==> src/rtl/sd_xfer_arb.sv <==
// Two-requester block arbiter/sequencer in front of the single sd_controller.
// Grants one whole block per request, routes the byte handshakes to the owner and reports done/err.
module sd_xfer_arb #(
    parameter int BLOCKSIZE     = 512,
    parameter int START_TIMEOUT = 65535
) (
    input  logic        clk,
    input  logic        rst_n,
    input  logic        r0_req,
    input  logic        r1_req,
    input  logic        r0_wr,
    input  logic        r1_wr,
    input  logic [31:0] r0_addr,
    input  logic [31:0] r1_addr,
    output logic        r0_grant,
    output logic        r1_grant,
    output logic        r0_done,
    output logic        r1_done,
    output logic        r0_err,
    output logic        r1_err,
    input  logic [7:0]  r0_din,
    input  logic [7:0]  r1_din,
    input  logic        r0_din_valid,
    input  logic        r1_din_valid,
    output logic        r0_din_taken,
    output logic        r1_din_taken,
    output logic [7:0]  r0_dout,
    output logic [7:0]  r1_dout,
    output logic        r0_dout_avail,
    output logic        r1_dout_avail,
    input  logic        r0_dout_taken,
    input  logic        r1_dout_taken,
    output logic        sd_rd,
    output logic        sd_wr,
    output logic [31:0] sd_addr,
    input  logic        sd_busy,
    input  logic        sd_error,
    input  logic [2:0]  sd_error_code,
    output logic [7:0]  sd_din,
    output logic        sd_din_valid,
    input  logic        sd_din_taken,
    input  logic [7:0]  sd_dout,
    input  logic        sd_dout_avail,
    output logic        sd_dout_taken,
    output logic [2:0]  last_err_code,
    output logic [2:0]  arb_state
);

    localparam int CW = (BLOCKSIZE > 1) ? $clog2(BLOCKSIZE) : 1;
    localparam logic [CW-1:0] LAST_BYTE = CW'(BLOCKSIZE - 1);
    localparam logic [31:0]   TMO_LAST  = 32'(START_TIMEOUT - 1);

    localparam logic [2:0] S_IDLE    = 3'd0;
    localparam logic [2:0] S_WAITRDY = 3'd1;
    localparam logic [2:0] S_START   = 3'd2;
    localparam logic [2:0] S_XFER    = 3'd3;
    localparam logic [2:0] S_DRAIN   = 3'd4;
    localparam logic [2:0] S_DONE    = 3'd5;
    localparam logic [2:0] S_ERR     = 3'd6;

    logic [2:0]    state;
    logic          owner;
    logic          last;
    logic          wr_q;
    logic          err_q;
    logic          hs_prev;
    logic [31:0]   addr_q;
    logic [CW-1:0] byte_cnt;
    logic [31:0]   tmo_cnt;

    logic route, owns, cmd, pick, hs, hs_edge, hs_idle, tmo_hit;

    // Both requesting: the one that did not win last time goes next.
    assign pick    = (r0_req && r1_req) ? ~last : r1_req;
    assign route   = (state == S_XFER) || (state == S_DRAIN);
    assign owns    = (state != S_IDLE) && (state != S_DONE);
    assign cmd     = (state == S_START) || (state == S_XFER);
    assign hs      = wr_q ? sd_din_taken : sd_dout_taken;
    assign hs_edge = hs && !hs_prev;
    assign hs_idle = wr_q ? !(sd_din_valid || sd_din_taken) : !(sd_dout_avail || sd_dout_taken);
    assign tmo_hit = (START_TIMEOUT != 0) && (tmo_cnt == TMO_LAST);

    assign sd_rd     = cmd && !wr_q;
    assign sd_wr     = cmd && wr_q;
    assign sd_addr   = addr_q;
    assign arb_state = state;

    assign r0_grant = owns && !owner;
    assign r1_grant = owns && owner;
    assign r0_done  = (state == S_DONE) && !owner;
    assign r1_done  = (state == S_DONE) && owner;
    assign r0_err   = r0_done && err_q;
    assign r1_err   = r1_done && err_q;

    assign sd_din        = route ? (owner ? r1_din : r0_din) : 8'h00;
    assign sd_din_valid  = route && (owner ? r1_din_valid : r0_din_valid);
    assign sd_dout_taken = route && (owner ? r1_dout_taken : r0_dout_taken);

    assign r0_din_taken  = route && !owner && sd_din_taken;
    assign r1_din_taken  = route && owner && sd_din_taken;
    assign r0_dout_avail = route && !owner && sd_dout_avail;
    assign r1_dout_avail = route && owner && sd_dout_avail;
    assign r0_dout       = (route && !owner) ? sd_dout : 8'h00;
    assign r1_dout       = (route && owner) ? sd_dout : 8'h00;

    always_ff @(posedge clk or negedge rst_n) begin
        if (!rst_n) begin
            state         <= S_IDLE;
            owner         <= 1'b0;
            last          <= 1'b1;
            wr_q          <= 1'b0;
            err_q         <= 1'b0;
            hs_prev       <= 1'b0;
            addr_q        <= 32'h0;
            byte_cnt      <= '0;
            tmo_cnt       <= 32'h0;
            last_err_code <= 3'b000;
        end else begin
            hs_prev <= hs;
            case (state)
                S_IDLE: begin
                    if (r0_req || r1_req) begin
                        owner    <= pick;
                        last     <= pick;
                        wr_q     <= pick ? r1_wr : r0_wr;
                        addr_q   <= pick ? r1_addr : r0_addr;
                        byte_cnt <= '0;
                        tmo_cnt  <= 32'h0;
                        err_q    <= 1'b0;
                        state    <= S_WAITRDY;
                    end
                end
                S_WAITRDY: if (!sd_busy) state <= S_START;
                S_START: begin
                    if (sd_error) begin
                        last_err_code <= sd_error_code;
                        err_q         <= 1'b1;
                        tmo_cnt       <= 32'h0;
                        state         <= S_ERR;
                    end else if (sd_busy) begin
                        tmo_cnt <= 32'h0;
                        state   <= S_XFER;
                    end else if (tmo_hit) begin
                        last_err_code <= 3'b111;
                        err_q         <= 1'b1;
                        tmo_cnt       <= 32'h0;
                        state         <= S_ERR;
                    end else begin
                        tmo_cnt <= tmo_cnt + 32'd1;
                    end
                end
                S_XFER: begin
                    // Error beats a completing byte in the same cycle.
                    if (sd_error) begin
                        last_err_code <= sd_error_code;
                        err_q         <= 1'b1;
                        state         <= S_ERR;
                    end else if (hs_edge) begin
                        byte_cnt <= byte_cnt + CW'(1);
                        if (byte_cnt == LAST_BYTE) state <= S_DRAIN;
                    end
                end
                S_DRAIN: begin
                    if (sd_error) begin
                        last_err_code <= sd_error_code;
                        err_q         <= 1'b1;
                        state         <= S_ERR;
                    end else if (hs_idle && !sd_busy) begin
                        state <= S_DONE;
                    end
                end
                S_ERR:   if (!sd_busy) state <= S_DONE;
                S_DONE:  state <= S_IDLE;
                default: state <= S_IDLE;
            endcase
        end
    end

endmodule

==> config.mk <==
export PLATFORM = ihp-sg13g2
export DESIGN_NAME = sd_xfer_arb
export DESIGN_NICKNAME = d
export VERILOG_FILES = /design/src/rtl/sd_xfer_arb.sv
export SDC_FILE = /design/constraint.sdc
export NUM_CORES = 1
export LEC_CHECK = 0
export BUFFER_PORTS_ARGS = -buffer_cell sg13g2_buf_2
export CORE_MARGIN = 17
export CORE_UTILIZATION = 55
export CTS_BUF_LIST = sg13g2_buf_4 sg13g2_buf_8
export CTS_CLUSTER_SIZE = 6
export DETAILED_ROUTE_END_ITERATION = 16
export PLACE_DENSITY_LB_ADDON = 0.05
export SYNTH_ARGS = -nofsm -noshare
export SYNTH_HDL_FRONTEND = slang
export SYNTH_SLANG_ARGS = --single-unit
==> constraint.sdc <==
create_clock -name clk -period 3.6 [get_ports clk]
set_input_delay 0.72 -clock clk [delete_from_list [all_inputs] [get_ports clk]]
set_output_delay 0.72 -clock clk [all_outputs]
set_load 0.005 [all_outputs]
==> ihp-sg13g2_excerpts/config.mk <==
# From ihp-sg13g2/config.mk (excerpt)
# The design's config.mk overrides what is set with ?=.
export DONT_USE_CELLS += \
sg13g2_lgcp_1 \
sg13g2_sighold \
sg13g2_slgcp_1 \
sg13g2_dfrbp_2
export IO_PLACER_V ?= Metal2
export IO_PLACER_H ?= Metal3
export CORE_MARGIN ?= 17.5
export PLACE_DENSITY ?= 0.65
export MIN_ROUTING_LAYER    ?= Metal2
export MAX_ROUTING_LAYER    ?= Metal5
==> ihp-sg13g2_excerpts/tech.lef <==
# From ihp-sg13g2/lef/sg13g2_tech.lef (excerpt)
LAYER Metal2
  TYPE ROUTING ;
  DIRECTION VERTICAL ;
  PITCH 0.48 ;
  WIDTH 0.20 ;
END Metal2
LAYER Metal3
  TYPE ROUTING ;
  DIRECTION HORIZONTAL ;
  PITCH 0.42 ;
  WIDTH 0.20 ;
END Metal3
LAYER Metal4
  TYPE ROUTING ;
  DIRECTION VERTICAL ;
  PITCH 0.48 ;
  WIDTH 0.20 ;
END Metal4
LAYER Metal5
  TYPE ROUTING ;
  DIRECTION HORIZONTAL ;
  PITCH 0.42 ;
  WIDTH 0.20 ;
END Metal5
# From ihp-sg13g2/lef/sg13g2_stdcell.lef (excerpt)
SITE CoreSite
  CLASS CORE ;
  SIZE 0.48 BY 3.78 ;
END CoreSite
==> ihp-sg13g2_excerpts/setRC.tcl <==
# From ihp-sg13g2/setRC.tcl (excerpt)
# Resistance in kohm and capacitance in pF, per um of wire. Final timing uses extracted values instead.
set_layer_rc -layer Metal2 -resistance 2.53519E-03 -capacitance 1.69121E-04
set_layer_rc -layer Metal3 -resistance 1.54329E-03 -capacitance 1.82832E-04
set_layer_rc -layer Metal4 -resistance 6.31424E-04 -capacitance 1.66454E-04
set_layer_rc -layer Metal5 -resistance 6.84051E-04 -capacitance 8.57431E-05
set_wire_rc -signal -resistance 2.07259E-03 -capacitance 1.73072E-04
set_wire_rc -clock -resistance 2.48603E-03 -capacitance 1.44812E-04
==> ihp-sg13g2_excerpts/cells.lib <==
/* An excerpt, not the whole library; the values are those that the flow read. Cells: for some kinds
   of gate, the type with the most instances after synthesis (run 1). Some cells of the worst setup
   path after synthesis (run 1) are included. Some of that path's arcs have their delay table, with
   only the index points near the path's slews and loads. Everything else is left out. */
/* ihp-sg13g2/lib/sg13g2_stdcell_typ_1p20V_25C.lib */
library (sg13g2_stdcell_typ_1p20V_25C) {
  delay_model : table_lookup;
  capacitive_load_unit (1,pf);
  leakage_power_unit : "1pW";
  time_unit : "1ns";
  voltage_unit : "1V";
  nom_temperature : 25;
  nom_voltage : 1.2;
  operating_conditions (sg13g2_stdcell_typ_1p20V_25C) {
    process : 1;
    temperature : 25;
    voltage : 1.2;
  }
  lu_table_template (TIMING_DELAY_7x7ds1) {
    variable_1 : input_net_transition;
    variable_2 : total_output_net_capacitance;
  }
  cell (sg13g2_and2_1) {
    area : 9.072;
    pin (X) {
      direction : "output";
      function : "(A*B)";
      max_capacitance : 0.3;
      timing () {
        related_pin : "B";
        timing_sense : positive_unate;
        timing_type : combinational;
        cell_rise (TIMING_DELAY_7x7ds1) {
          index_1 ("0.0966, 0.174, 0.3294, 0.6408");
          index_2 ("0.001, 0.0234");
          values ( \
            "0.101782, 0.171414", \
            "0.12286, 0.19369", \
            "0.153264, 0.226618", \
            "0.194895, 0.275986" \
          );
        }
        cell_fall (TIMING_DELAY_7x7ds1) {
          index_1 ("0.0186, 0.0966, 0.174");
          index_2 ("0.001, 0.0234, 0.039");
          values ( \
            "0.0614448, 0.117965, 0.153018", \
            "0.0973659, 0.155017, 0.190214", \
            "0.120862, 0.179861, 0.215178" \
          );
        }
      }
    }
    pin (A) {
      direction : "input";
      capacitance : 0.00254256;
      rise_capacitance : 0.00254437;
      fall_capacitance : 0.00254074;
    }
    pin (B) {
      direction : "input";
      capacitance : 0.00253612;
      rise_capacitance : 0.0025895;
      fall_capacitance : 0.00248274;
    }
  }
  cell (sg13g2_buf_2) {
    area : 9.072;
    pin (X) {
      direction : "output";
      function : "A";
      max_capacitance : 0.6;
      timing () {
        related_pin : "A";
        timing_sense : positive_unate;
        timing_type : combinational;
        cell_fall (TIMING_DELAY_7x7ds1) {
          index_1 ("0.0186, 0.0966");
          index_2 ("0.001, 0.0468");
          values ( \
            "0.0610477, 0.122568", \
            "0.0973287, 0.160149" \
          );
        }
      }
    }
    pin (A) {
      direction : "input";
      capacitance : 0.00261926;
      rise_capacitance : 0.002663;
      fall_capacitance : 0.00257552;
    }
  }
  cell (sg13g2_dfrbpq_1) {
    area : 48.9888;
    cell_leakage_power : 510.516;
    pin (Q) {
      direction : "output";
      function : "IQ";
      max_capacitance : 0.3;
      timing () {
        related_pin : "CLK";
        timing_sense : non_unate;
        timing_type : rising_edge;
        cell_fall (TIMING_DELAY_7x7ds1) {
          index_1 ("0.0186, 0.0966");
          index_2 ("0.001, 0.0234");
          values ( \
            "0.154285, 0.209118", \
            "0.191894, 0.246853" \
          );
        }
      }
    }
    pin (CLK) {
      direction : "input";
      capacitance : 0.00276968;
      rise_capacitance : 0.00296935;
      fall_capacitance : 0.00253673;
    }
    pin (D) {
      direction : "input";
      capacitance : 0.00141962;
      rise_capacitance : 0.00140953;
      fall_capacitance : 0.00142972;
    }
    pin (RESET_B) {
      direction : "input";
      capacitance : 0.00508666;
      rise_capacitance : 0.00509659;
      fall_capacitance : 0.00507838;
    }
    ff (IQ,IQN) {
      clear : "RESET_B'";
      clocked_on : "CLK";
      next_state : "D";
    }
  }
  cell (sg13g2_nand2_1) {
    area : 7.2576;
    cell_leakage_power : 81.2456;
    pin (Y) {
      direction : "output";
      function : "!(A*B)";
      max_capacitance : 0.3;
    }
    pin (A) {
      direction : "input";
      capacitance : 0.00288593;
      rise_capacitance : 0.00292764;
      fall_capacitance : 0.00284422;
    }
    pin (B) {
      direction : "input";
      capacitance : 0.00297812;
      rise_capacitance : 0.00309603;
      fall_capacitance : 0.0028602;
    }
  }
  cell (sg13g2_nor2_1) {
    area : 7.2576;
    cell_leakage_power : 82.9235;
    pin (Y) {
      direction : "output";
      function : "!(A+B)";
      max_capacitance : 0.3;
      timing () {
        related_pin : "B";
        timing_sense : negative_unate;
        timing_type : combinational;
        cell_rise (TIMING_DELAY_7x7ds1) {
          index_1 ("0.0186, 0.0966");
          index_2 ("0.0234, 0.039, 0.0648");
          values ( \
            "0.167884, 0.257977, 0.406183", \
            "0.203188, 0.293381, 0.442158" \
          );
        }
      }
    }
    pin (A) {
      direction : "input";
      capacitance : 0.00304068;
      rise_capacitance : 0.00301218;
      fall_capacitance : 0.00306918;
    }
    pin (B) {
      direction : "input";
      capacitance : 0.00291906;
      rise_capacitance : 0.00299277;
      fall_capacitance : 0.00284534;
    }
  }
  cell (sg13g2_or2_1) {
    area : 9.072;
    pin (X) {
      direction : "output";
      function : "(A+B)";
      max_capacitance : 0.3;
      timing () {
        related_pin : "A";
        timing_sense : positive_unate;
        timing_type : combinational;
        cell_fall (TIMING_DELAY_7x7ds1) {
          index_1 ("0.0186, 0.0966");
          index_2 ("0.001, 0.0234");
          values ( \
            "0.0927283, 0.157376", \
            "0.122088, 0.187558" \
          );
        }
      }
    }
    pin (A) {
      direction : "input";
      capacitance : 0.00246875;
      rise_capacitance : 0.0024593;
      fall_capacitance : 0.00247819;
    }
    pin (B) {
      direction : "input";
      capacitance : 0.00229712;
      rise_capacitance : 0.00234896;
      fall_capacitance : 0.00224527;
    }
  }
}
Use of the excerpt's cells after synthesis (run 1)
Cells by type
  nand2_1: number 95, total area 689.5 um^2
  dfrbpq_1: number 84, total area 4115.1 um^2
  nor2_1: number 44, total area 319.3 um^2
  and2_1: number 38, total area 344.7 um^2
  buf_2: number 6, total area 54.4 um^2
  or2_1: number 6, total area 54.4 um^2
  other types (23): number 284, total area 2888.9 um^2
  all cells: number 557, total area 8466.4 um^2

Slew, load and delay along the worst setup path after synthesis (run 1)
No wires, ideal clock.
Start of the path
  path type: register to output
  launch clock arrival: 0.0000 ns
Arc by arc
  dfrbpq_1: timing arc CLK to Q, edges rise to fall, input transition 0.0000 ns, load 0.0076 pF, arc delay 0.1614 ns
  buf_2: timing arc A to X, edges fall to fall, input transition 0.0334 ns, load 0.0196 pF, arc delay 0.0930 ns
  buf_1: timing arc A to X, edges fall to fall, input transition 0.0431 ns, load 0.0286 pF, arc delay 0.1304 ns
  or2_1: timing arc A to X, edges fall to fall, input transition 0.0956 ns, load 0.0085 pF, arc delay 0.1437 ns
  and2_1: timing arc B to X, edges fall to fall, input transition 0.0451 ns, load 0.0022 pF, arc delay 0.0768 ns
  buf_1: timing arc A to X, edges fall to fall, input transition 0.0196 ns, load 0.0274 pF, arc delay 0.1173 ns
  nor2_1: timing arc B to Y, edges fall to rise, input transition 0.0917 ns, load 0.0259 pF, arc delay 0.2154 ns
  and2_1: timing arc B to X, edges rise to rise, input transition 0.2291 ns, load 0.0050 pF, arc delay 0.1464 ns
End of the path
  data arrival time: 1.0844 ns
  data required time: 2.8800 ns
  setup slack: 1.7956 ns

==> results of run 1 <==
-- worst paths after layout --
path | depth (start not counted) | to | slack [ns] | startpoint
max in group asynchronous | 5 | byte_cnt[0] | 2.15 | rst_n
hold reg to reg | 2 | last_err_code[1] | 0.29 | last_err_code[1]
setup / recovery | 7 | r1_dout[1] | 1.22 | arb_state[0]
min in group asynchronous | 2 | sd_addr[17] | 0.79 | rst_n
setup reg to reg | 8 | tmo_cnt[31] | 1.68 | arb_state[1]
hold / removal | 2 | last_err_code[1] | 0.29 | last_err_code[1]
-- logic make-up after synthesis --
group                  after synthesis  synth area share
flip-flops                          84            0.4860
multiplexers                         6           0.01286
XOR/XNOR                            19           0.03257
AND/OR/NAND/NOR                    279            0.2829
AO/OA/AOI/OAI                      109            0.1318
buffers and inverters               60           0.05379
-- metal layers --
layer,vias up,GRT usage
Metal3,117,0.1699
Metal5,-,0
Metal1,2377,-
Metal2,2142,0.2597
Metal4,0,0.005864
-- stage by stage --
stage | cells | instance area [sq um] | utilization
finish | 774 | 10560 | 0.7074
global route | 774 | 10560 | 0.7074
CTS | 774 | 10560 | 0.7074
detailed placement | 745 | 10100 | 0.6768
global placement | 745 | 10100 | 0.6768
floorplan | 557 | 8468 | -
-- state kept, by name (all words and copies together) (netlist names), 3 cells and up --
signal and cells:
sd_addr 32, last_err_code 3, arb_state 3, byte_cnt 9, tmo_cnt 32
-- cells in the final DEF (no fill, tap or decap), drive strengths merged, types with 12 or more instances in the layout --
master / netlist / routed
a22oi: 38 / 38
inv: 22 / 34
xnor2: 12 / 12
and2: 38 / 38
a21o: 15 / 15
nand2: 95 / 95
nor2b: 17 / 17
nor2: 46 / 46
o21ai: 33 / 33
a21oi: 22 / 22
buf: 38 / 243
dfrbpq: 84 / 84
nor4: 15 / 15
nor3: 19 / 19
-- report_power, final --
| part | internal, uW | switching (uW) | total [uW] |
|---|---|---|---|
| combinational | 472 | 559 | 1030 |
| sequential | 1600 | 109 | 1710 |
| clock | 345 | 252 | 597 |
-- cell usage after synthesis (3+ instances only) --
cell type        number  area share
sg13g2_nor3_1        19       0.020
sg13g2_and3_1         3      0.0045
sg13g2_nand3_1       11       0.012
sg13g2_nand3b_1       3      0.0045
sg13g2_a22oi_1       38       0.049
sg13g2_mux2_1         6       0.013
sg13g2_xor2_1         7       0.012
sg13g2_buf_8          3      0.0084
sg13g2_buf_1         29       0.025
sg13g2_and2_1        38       0.041
sg13g2_nand4_1       11       0.014
sg13g2_inv_1         22       0.014
sg13g2_nor4_1        13       0.017
sg13g2_a21o_1        15       0.023
sg13g2_xnor2_1       12       0.021
sg13g2_or3_1          3      0.0045
sg13g2_nand2_1       95       0.081
sg13g2_a21oi_1       22       0.024
sg13g2_nor2b_1       17       0.018
sg13g2_nor2_1        44       0.038
sg13g2_or2_1          6      0.0064
sg13g2_buf_2          6      0.0064
sg13g2_o21ai_1       33       0.035
sg13g2_nand2b_1      10       0.011
sg13g2_dfrbpq_1      84        0.49
-- cell type report --
type                            instances  area, sq um
Timing Repair Buffer                  226         1967
Sequential cell                        84         4115
Multi-Input combinational cell        413         3897
Clock buffer                           17        391.9
Clock inverter                         12        65.32
Fill cell                             759         4365
Inverter                               22        119.8
-- worst register-to-register path, delay by kind of cell (launching register included) --
family,cells,stage delay (ns)
xor gates and xnor gates,1,0.13
buffers and inverters,2,0.34
and+or+nand+nor,5,1.12
DFF,1,0.21
==> metrics.log, run 1 <==
INFO  metric clockRootBuffer = sg13g2_buf_4
INFO  metric critical_path.slowest_cell = sg13g2_o21ai_1
INFO  metric coreArea = 14,920 sq um
INFO  metric fin_tns_setup = 0 ns
INFO  metric grt_util_all_layers = 0.1063
INFO  metric ant_nets = 0
INFO  metric detailedRoute.firstPassIterationCount = 4
INFO  metric postSynth.topFlopCell = sg13g2_dfrbpq_1
INFO  metric timing.final.max_slew_violations = 0
INFO  metric place.detailed.hpwl = 16,170 um
INFO  metric vias_per_cell = 5.990
INFO  metric finalHoldViolCount = 0
INFO  metric core.rowCount = 32
INFO  metric hold_buffers_post_cts = 0
INFO  metric route.detailed.drc = 0
INFO  metric worstSetupStartpointType = flop
INFO  metric tritoncts = done
INFO  metric failed_checks = max-fanout violations
INFO  metric cts_resized = 0
INFO  metric initial_utilization = 0.5675
INFO  metric drt-metal2-wl = 10,770 um
INFO  metric setup_viol = 0
INFO  metric achievable-frequency = 419.9 MHz
INFO  metric htreeDepth = 4
INFO  metric dieArea = 24,990 sq um
INFO  metric die_w = 158.1 um
INFO  metric worst_clock_skew = 0.005680 ns
INFO  metric worst_path_largest_cell_delay = 0.32 ns
INFO  metric crit_path_end_kind = primary output
INFO  metric drt_iter0_drc = 231
INFO  metric worst_pin_slew = 0.7253 ns
INFO  metric timing.setup.critical_path_class = reg -> out
INFO  metric ys_seq_elements = 84
INFO  metric grt_overflow = 0
INFO  metric critical_path_peak_fanout = 8
INFO  metric synthesis.area_per_instance = 15.20 sq um
INFO  metric synth-seq-area-share = 0.4860
INFO  metric grt_setup_unrepaired = no
INFO  metric max_cap_violations = 0
INFO  metric timing.final.crit_period = 2.382 ns
INFO  metric cp_top_family = simple AND/OR/NAND/NOR gates
INFO  metric wl_metal4 = 644 um
INFO  metric num-nets-final = 869
INFO  metric synth.cell_area = 8468 sq um
INFO  metric fin_worst_hold_slack = 0.2926 ns
INFO  metric yosysWarnings = 1
INFO  metric dpl_worst_slack = 1.481 ns
INFO  metric final_critical_path_setup_slack = 1.218 ns
INFO  metric area_growth_syn_to_fin = 24.66%
INFO  metric antenna_found_initial = 0
INFO  metric vias = 4,636
INFO  metric die_h = 158.1 um
INFO  metric timing.critical_path.required = 2.88 ns
INFO  metric path_buf_inv = 3
INFO  metric routed.top_layer = Metal4
INFO  metric status = finished with violations
INFO  metric report.power.total = 3339 uW
INFO  metric post_cts_clock_slew_at_the_launch_and_capture_registers_of_the_worst_setup_and_hold_paths = 0.03 ns
INFO  metric leakage_power_figure = 0.3292 uW
INFO  metric grt_pass1_wl = 30,640 um
INFO  metric syn_inst = 557
INFO  metric timing.final.crit_share = 0.6616
INFO  metric finalWirelength = 20,130 um
INFO  metric final_layout_size_suffix_gt1_frac = 0.2597
INFO  metric synth_unique_cells = 29
INFO  metric place.gp.congestion = 0.5949
INFO  metric route.detailed.wl_per_inst = 26.00 um
INFO  metric metal3_length = 8708 um
INFO  metric hold_path.class = reg -> reg
INFO  metric critical_path_arrival = 1.66 ns
INFO  metric grt_start_max_net_pins = 17
INFO  metric vdd.ir_drop.worst = 5409 uV
INFO  metric num_tap_cells = 0
INFO  metric clk_latency = 0.33 ns
INFO  metric clock_sink_count = 84
INFO  metric design.portCount = 181
INFO  metric powerDensity = 316.3 nW/um^2
INFO  metric tritoncts_buffer_count = 17
INFO  metric cts-root-to-sink-buffers = 2
INFO  metric port_buffers = 180
INFO  metric maxSlewHeadroom = 0.7107
INFO  metric number_of_global_route_vias_before_repair = 4,862
INFO  metric max_fanout_violation_count = 1
INFO  metric antenna_cells = 0
INFO  metric crit_chain = buf_1 > nand2b_1 > o21ai_1 > and2_1 > buf_1 > and2_1 > buf_2
INFO  metric synth.net_count = 662
INFO  metric post_cts_setup_buffers = 0
No activity file was read; power rests on OpenSTA's default activity.
==> inputs of run 2 (changes only) <==
--- a/config.mk
+++ b/config.mk
@@ -7,7 +7,7 @@
 export LEC_CHECK = 0
 export BUFFER_PORTS_ARGS = -buffer_cell sg13g2_buf_2
 export CORE_MARGIN = 17
-export CORE_UTILIZATION = 55
+export CORE_UTILIZATION = 53
 export CTS_BUF_LIST = sg13g2_buf_4 sg13g2_buf_8
 export CTS_CLUSTER_SIZE = 6
 export DETAILED_ROUTE_END_ITERATION = 16
==> constraint.sdc (replaced) <==
create_clock -name clk -period 2.3 [get_ports clk]
set_input_delay 0.46 -clock clk [delete_from_list [all_inputs] [get_ports clk]]
set_output_delay 0.46 -clock clk [all_outputs]
set_load 0.005 [all_outputs]
==> run 2 against run 1 <==
  * The flow still finishes with violations (max-fanout violations)
  * Sequential share of layout area is 0.10 points lower
  * Hold slack worse by 0.0094 ns
  * Count of clock-buffer cells in the layout stayed put
  * Sequential power is 56% higher
  * Cell count is 0.39% higher
  * Sequential cell count stayed put
  * Non-clock buffer count is 3 higher
  * Clock skew is 0.0016 ns lower
  * Cell area is 0.26% higher
  * Wire length is 3.3% higher
  * Via count is 1.7% higher
  * Power is 57% higher
  * Critical path type unchanged
  * Critical endpoint is now r0_dout[5]
==> metrics.log, run 2 (synthesis gave the netlist of run 1 again) <==
INFO  metric worst_pin_slew = 0.3580 ns
INFO  metric leakage_power_figure = 0.3492 uW
INFO  metric route.detailed.drc = 0
INFO  metric powerDensity = 496.7 nW/um^2
INFO  metric port_buffers = 180
INFO  metric dieArea = 25,730 sq um
INFO  metric timing.final.max_slew_violations = 0
INFO  metric tritoncts = done
INFO  metric final_layout_size_suffix_gt1_frac = 0.2625
INFO  metric grt_util_all_layers = 0.1075
INFO  metric switchingPower = 1454 uW
INFO  metric detailed_place.area = 10,100 sq um
INFO  metric finalWirelength = 20,790 um
INFO  metric dpl_worst_slack = 0.5362 ns
INFO  metric place.gp.congestion = 0.6132
INFO  metric num-nets-final = 872
INFO  metric hold_buffers_post_cts = 0
INFO  metric ant_nets = 0
INFO  metric post_cts_clock_slew_at_the_launch_and_capture_registers_of_the_worst_setup_and_hold_paths = 0.03 ns
INFO  metric grt_setup_unrepaired = no
INFO  metric cts-root-to-sink-buffers = 2
INFO  metric maxSlewHeadroom = 0.8572
INFO  metric fin_area = 10,580 sq um
INFO  metric grt_start_max_net_pins = 17
INFO  metric vdd.ir_drop.worst = 7988 uV
INFO  metric power_frac_clock = 0.177
INFO  metric max_cap_violations = 0
INFO  metric final_critical_path_setup_slack = 0.2926 ns
INFO  metric num_tap_cells = 0
INFO  metric initial_utilization = 0.5567
INFO  metric timing.final.crit_period = 2.007 ns
INFO  metric drt_iter0_drc = 317
INFO  metric power.share.switching = 0.2765
INFO  metric vias_per_cell = 6.069
INFO  metric tritoncts_buffer_count = 17
INFO  metric failed_checks = max-fanout violations
INFO  metric power_frac_seq = 0.509
INFO  metric area_growth_syn_to_fin = 24.98%
INFO  metric share_comb_of_total_power = 0.314
INFO  metric status = finished with violations
INFO  metric place.detailed.hpwl = 16,770 um
INFO  metric critical_path_peak_fanout = 8
INFO  metric htreeDepth = 4
INFO  metric vias = 4,716
INFO  metric utilization = 0.6957
INFO  metric seqCellArea = 4115 sq um
INFO  metric coreArea = 15,210 sq um
INFO  metric clockRootBuffer = sg13g2_buf_4
INFO  metric grt_pass1_wl = 32,000 um
INFO  metric fin_worst_hold_slack = 0.2832 ns
INFO  metric design.portCount = 181
INFO  metric worstSetupStartpointType = flop
INFO  metric number_of_global_route_vias_before_repair = 4,705
INFO  metric timing.setup.critical_path_class = reg -> out
INFO  metric mostFrequentLayoutCells = sg13g2_buf_2 (183), sg13g2_nand2_1 (95), sg13g2_dfrbpq_1 (84)
INFO  metric crit_path_end_kind = primary output
INFO  metric setup_viol = 0
INFO  metric layout_commonest_cell = sg13g2_buf_2
INFO  metric finalHoldViolCount = 0
INFO  metric antenna_cells = 0
INFO  metric fillerInstances = 758
INFO  metric core.rowCount = 32
INFO  metric worst_clock_skew = 0.004091 ns
INFO  metric clk_latency = 0.33 ns
INFO  metric grt_overflow = 0
INFO  metric max_fanout_violation_count = 1
INFO  metric antenna_found_initial = 0
INFO  metric multi_input_area = 3897 sq um
INFO  metric hold_path.class = in -> reg
INFO  metric timing.critical_path.required = 1.84 ns
INFO  metric clock_sink_count = 84
INFO  metric critical_path_arrival = 1.55 ns
INFO  metric timing.final.crit_share = 0.8728
INFO  metric r2r_setup_slack = 0.48 ns
INFO  metric fin_tns_setup = 0 ns
INFO  metric die_w = 160.4 um
INFO  metric die_h = 160.4 um
INFO  metric achievable-frequency = 498.2 MHz
INFO  metric p_int = 3803 uW
INFO  metric detailedRoute.firstPassIterationCount = 4
INFO  metric route.detailed.wl_per_inst = 26.75 um
run 2: changes by cell type in the layout (fill, tap and decap cells not counted), sizes merged:
cell	change
buf	+3
run 2: repair_timing:
item / CTS / global route
setup endpoints to repair: 0 / 4
gates resized for setup: 0 / 0
setup buffers: 0 / 4
run 2: through the flow:
step | power [uW] | instances
after global routing | 5535 | 777
after global placement | 4270 | 744
after CTS | 5249 | 773
after floorplan | 3592 | 557
after detailed placement | 4317 | 744
final | 5257 | 777
run 2: metal layers:
layer	routed length [um]	track usage
Metal2	11580	0.2897
Metal3	8570	0.1557
Metal4	638	0.0007035
Metal5	0	0
run 2: final timing paths:
check,from,end,cells past startpoint
worst max-delay path,arb_state[0],r0_dout[5],8
worst min-delay path,r0_addr[23],sd_addr[23],3
worst max register to register,tmo_cnt[10],tmo_cnt[31],6
worst min register to register,last_err_code[1],last_err_code[1],2
max in group asynchronous,rst_n,byte_cnt[8],4
min in group asynchronous,rst_n,sd_addr[22],1
run 2: layout make-up:
type / instances / area share
clock buffer: 17 / 0.03703
clock inverter: 12 / 0.006172
timing repair buffer: 229 / 0.1884
sequential: 84 / 0.3888
inverter: 22 / 0.01131
multi-input combinational: 413 / 0.3682
run 2: power groups by stage:
stage          sequential, uW  clock (uW)  combinational (uW)
2_1_floorplan            2630           0                 958
3_3_place_gp             2690           0                1580
3_5_place_dp             2690           0                1630
4_1_cts                  2670         950                1620
5_1_grt                  2710        1010                1810
6_report                 2670         930                1650
run 2: worst max-delay path, stage by stage (launching register included):
cell	delay [ns]
sg13g2_dfrbpq_1	0.18
sg13g2_buf_1	0.14
sg13g2_nand2b_1	0.17
sg13g2_or2_1	0.16
sg13g2_and2_1	0.10
sg13g2_nor2_1	0.10
sg13g2_buf_1	0.17
sg13g2_and2_1	0.12
sg13g2_buf_2	0.08
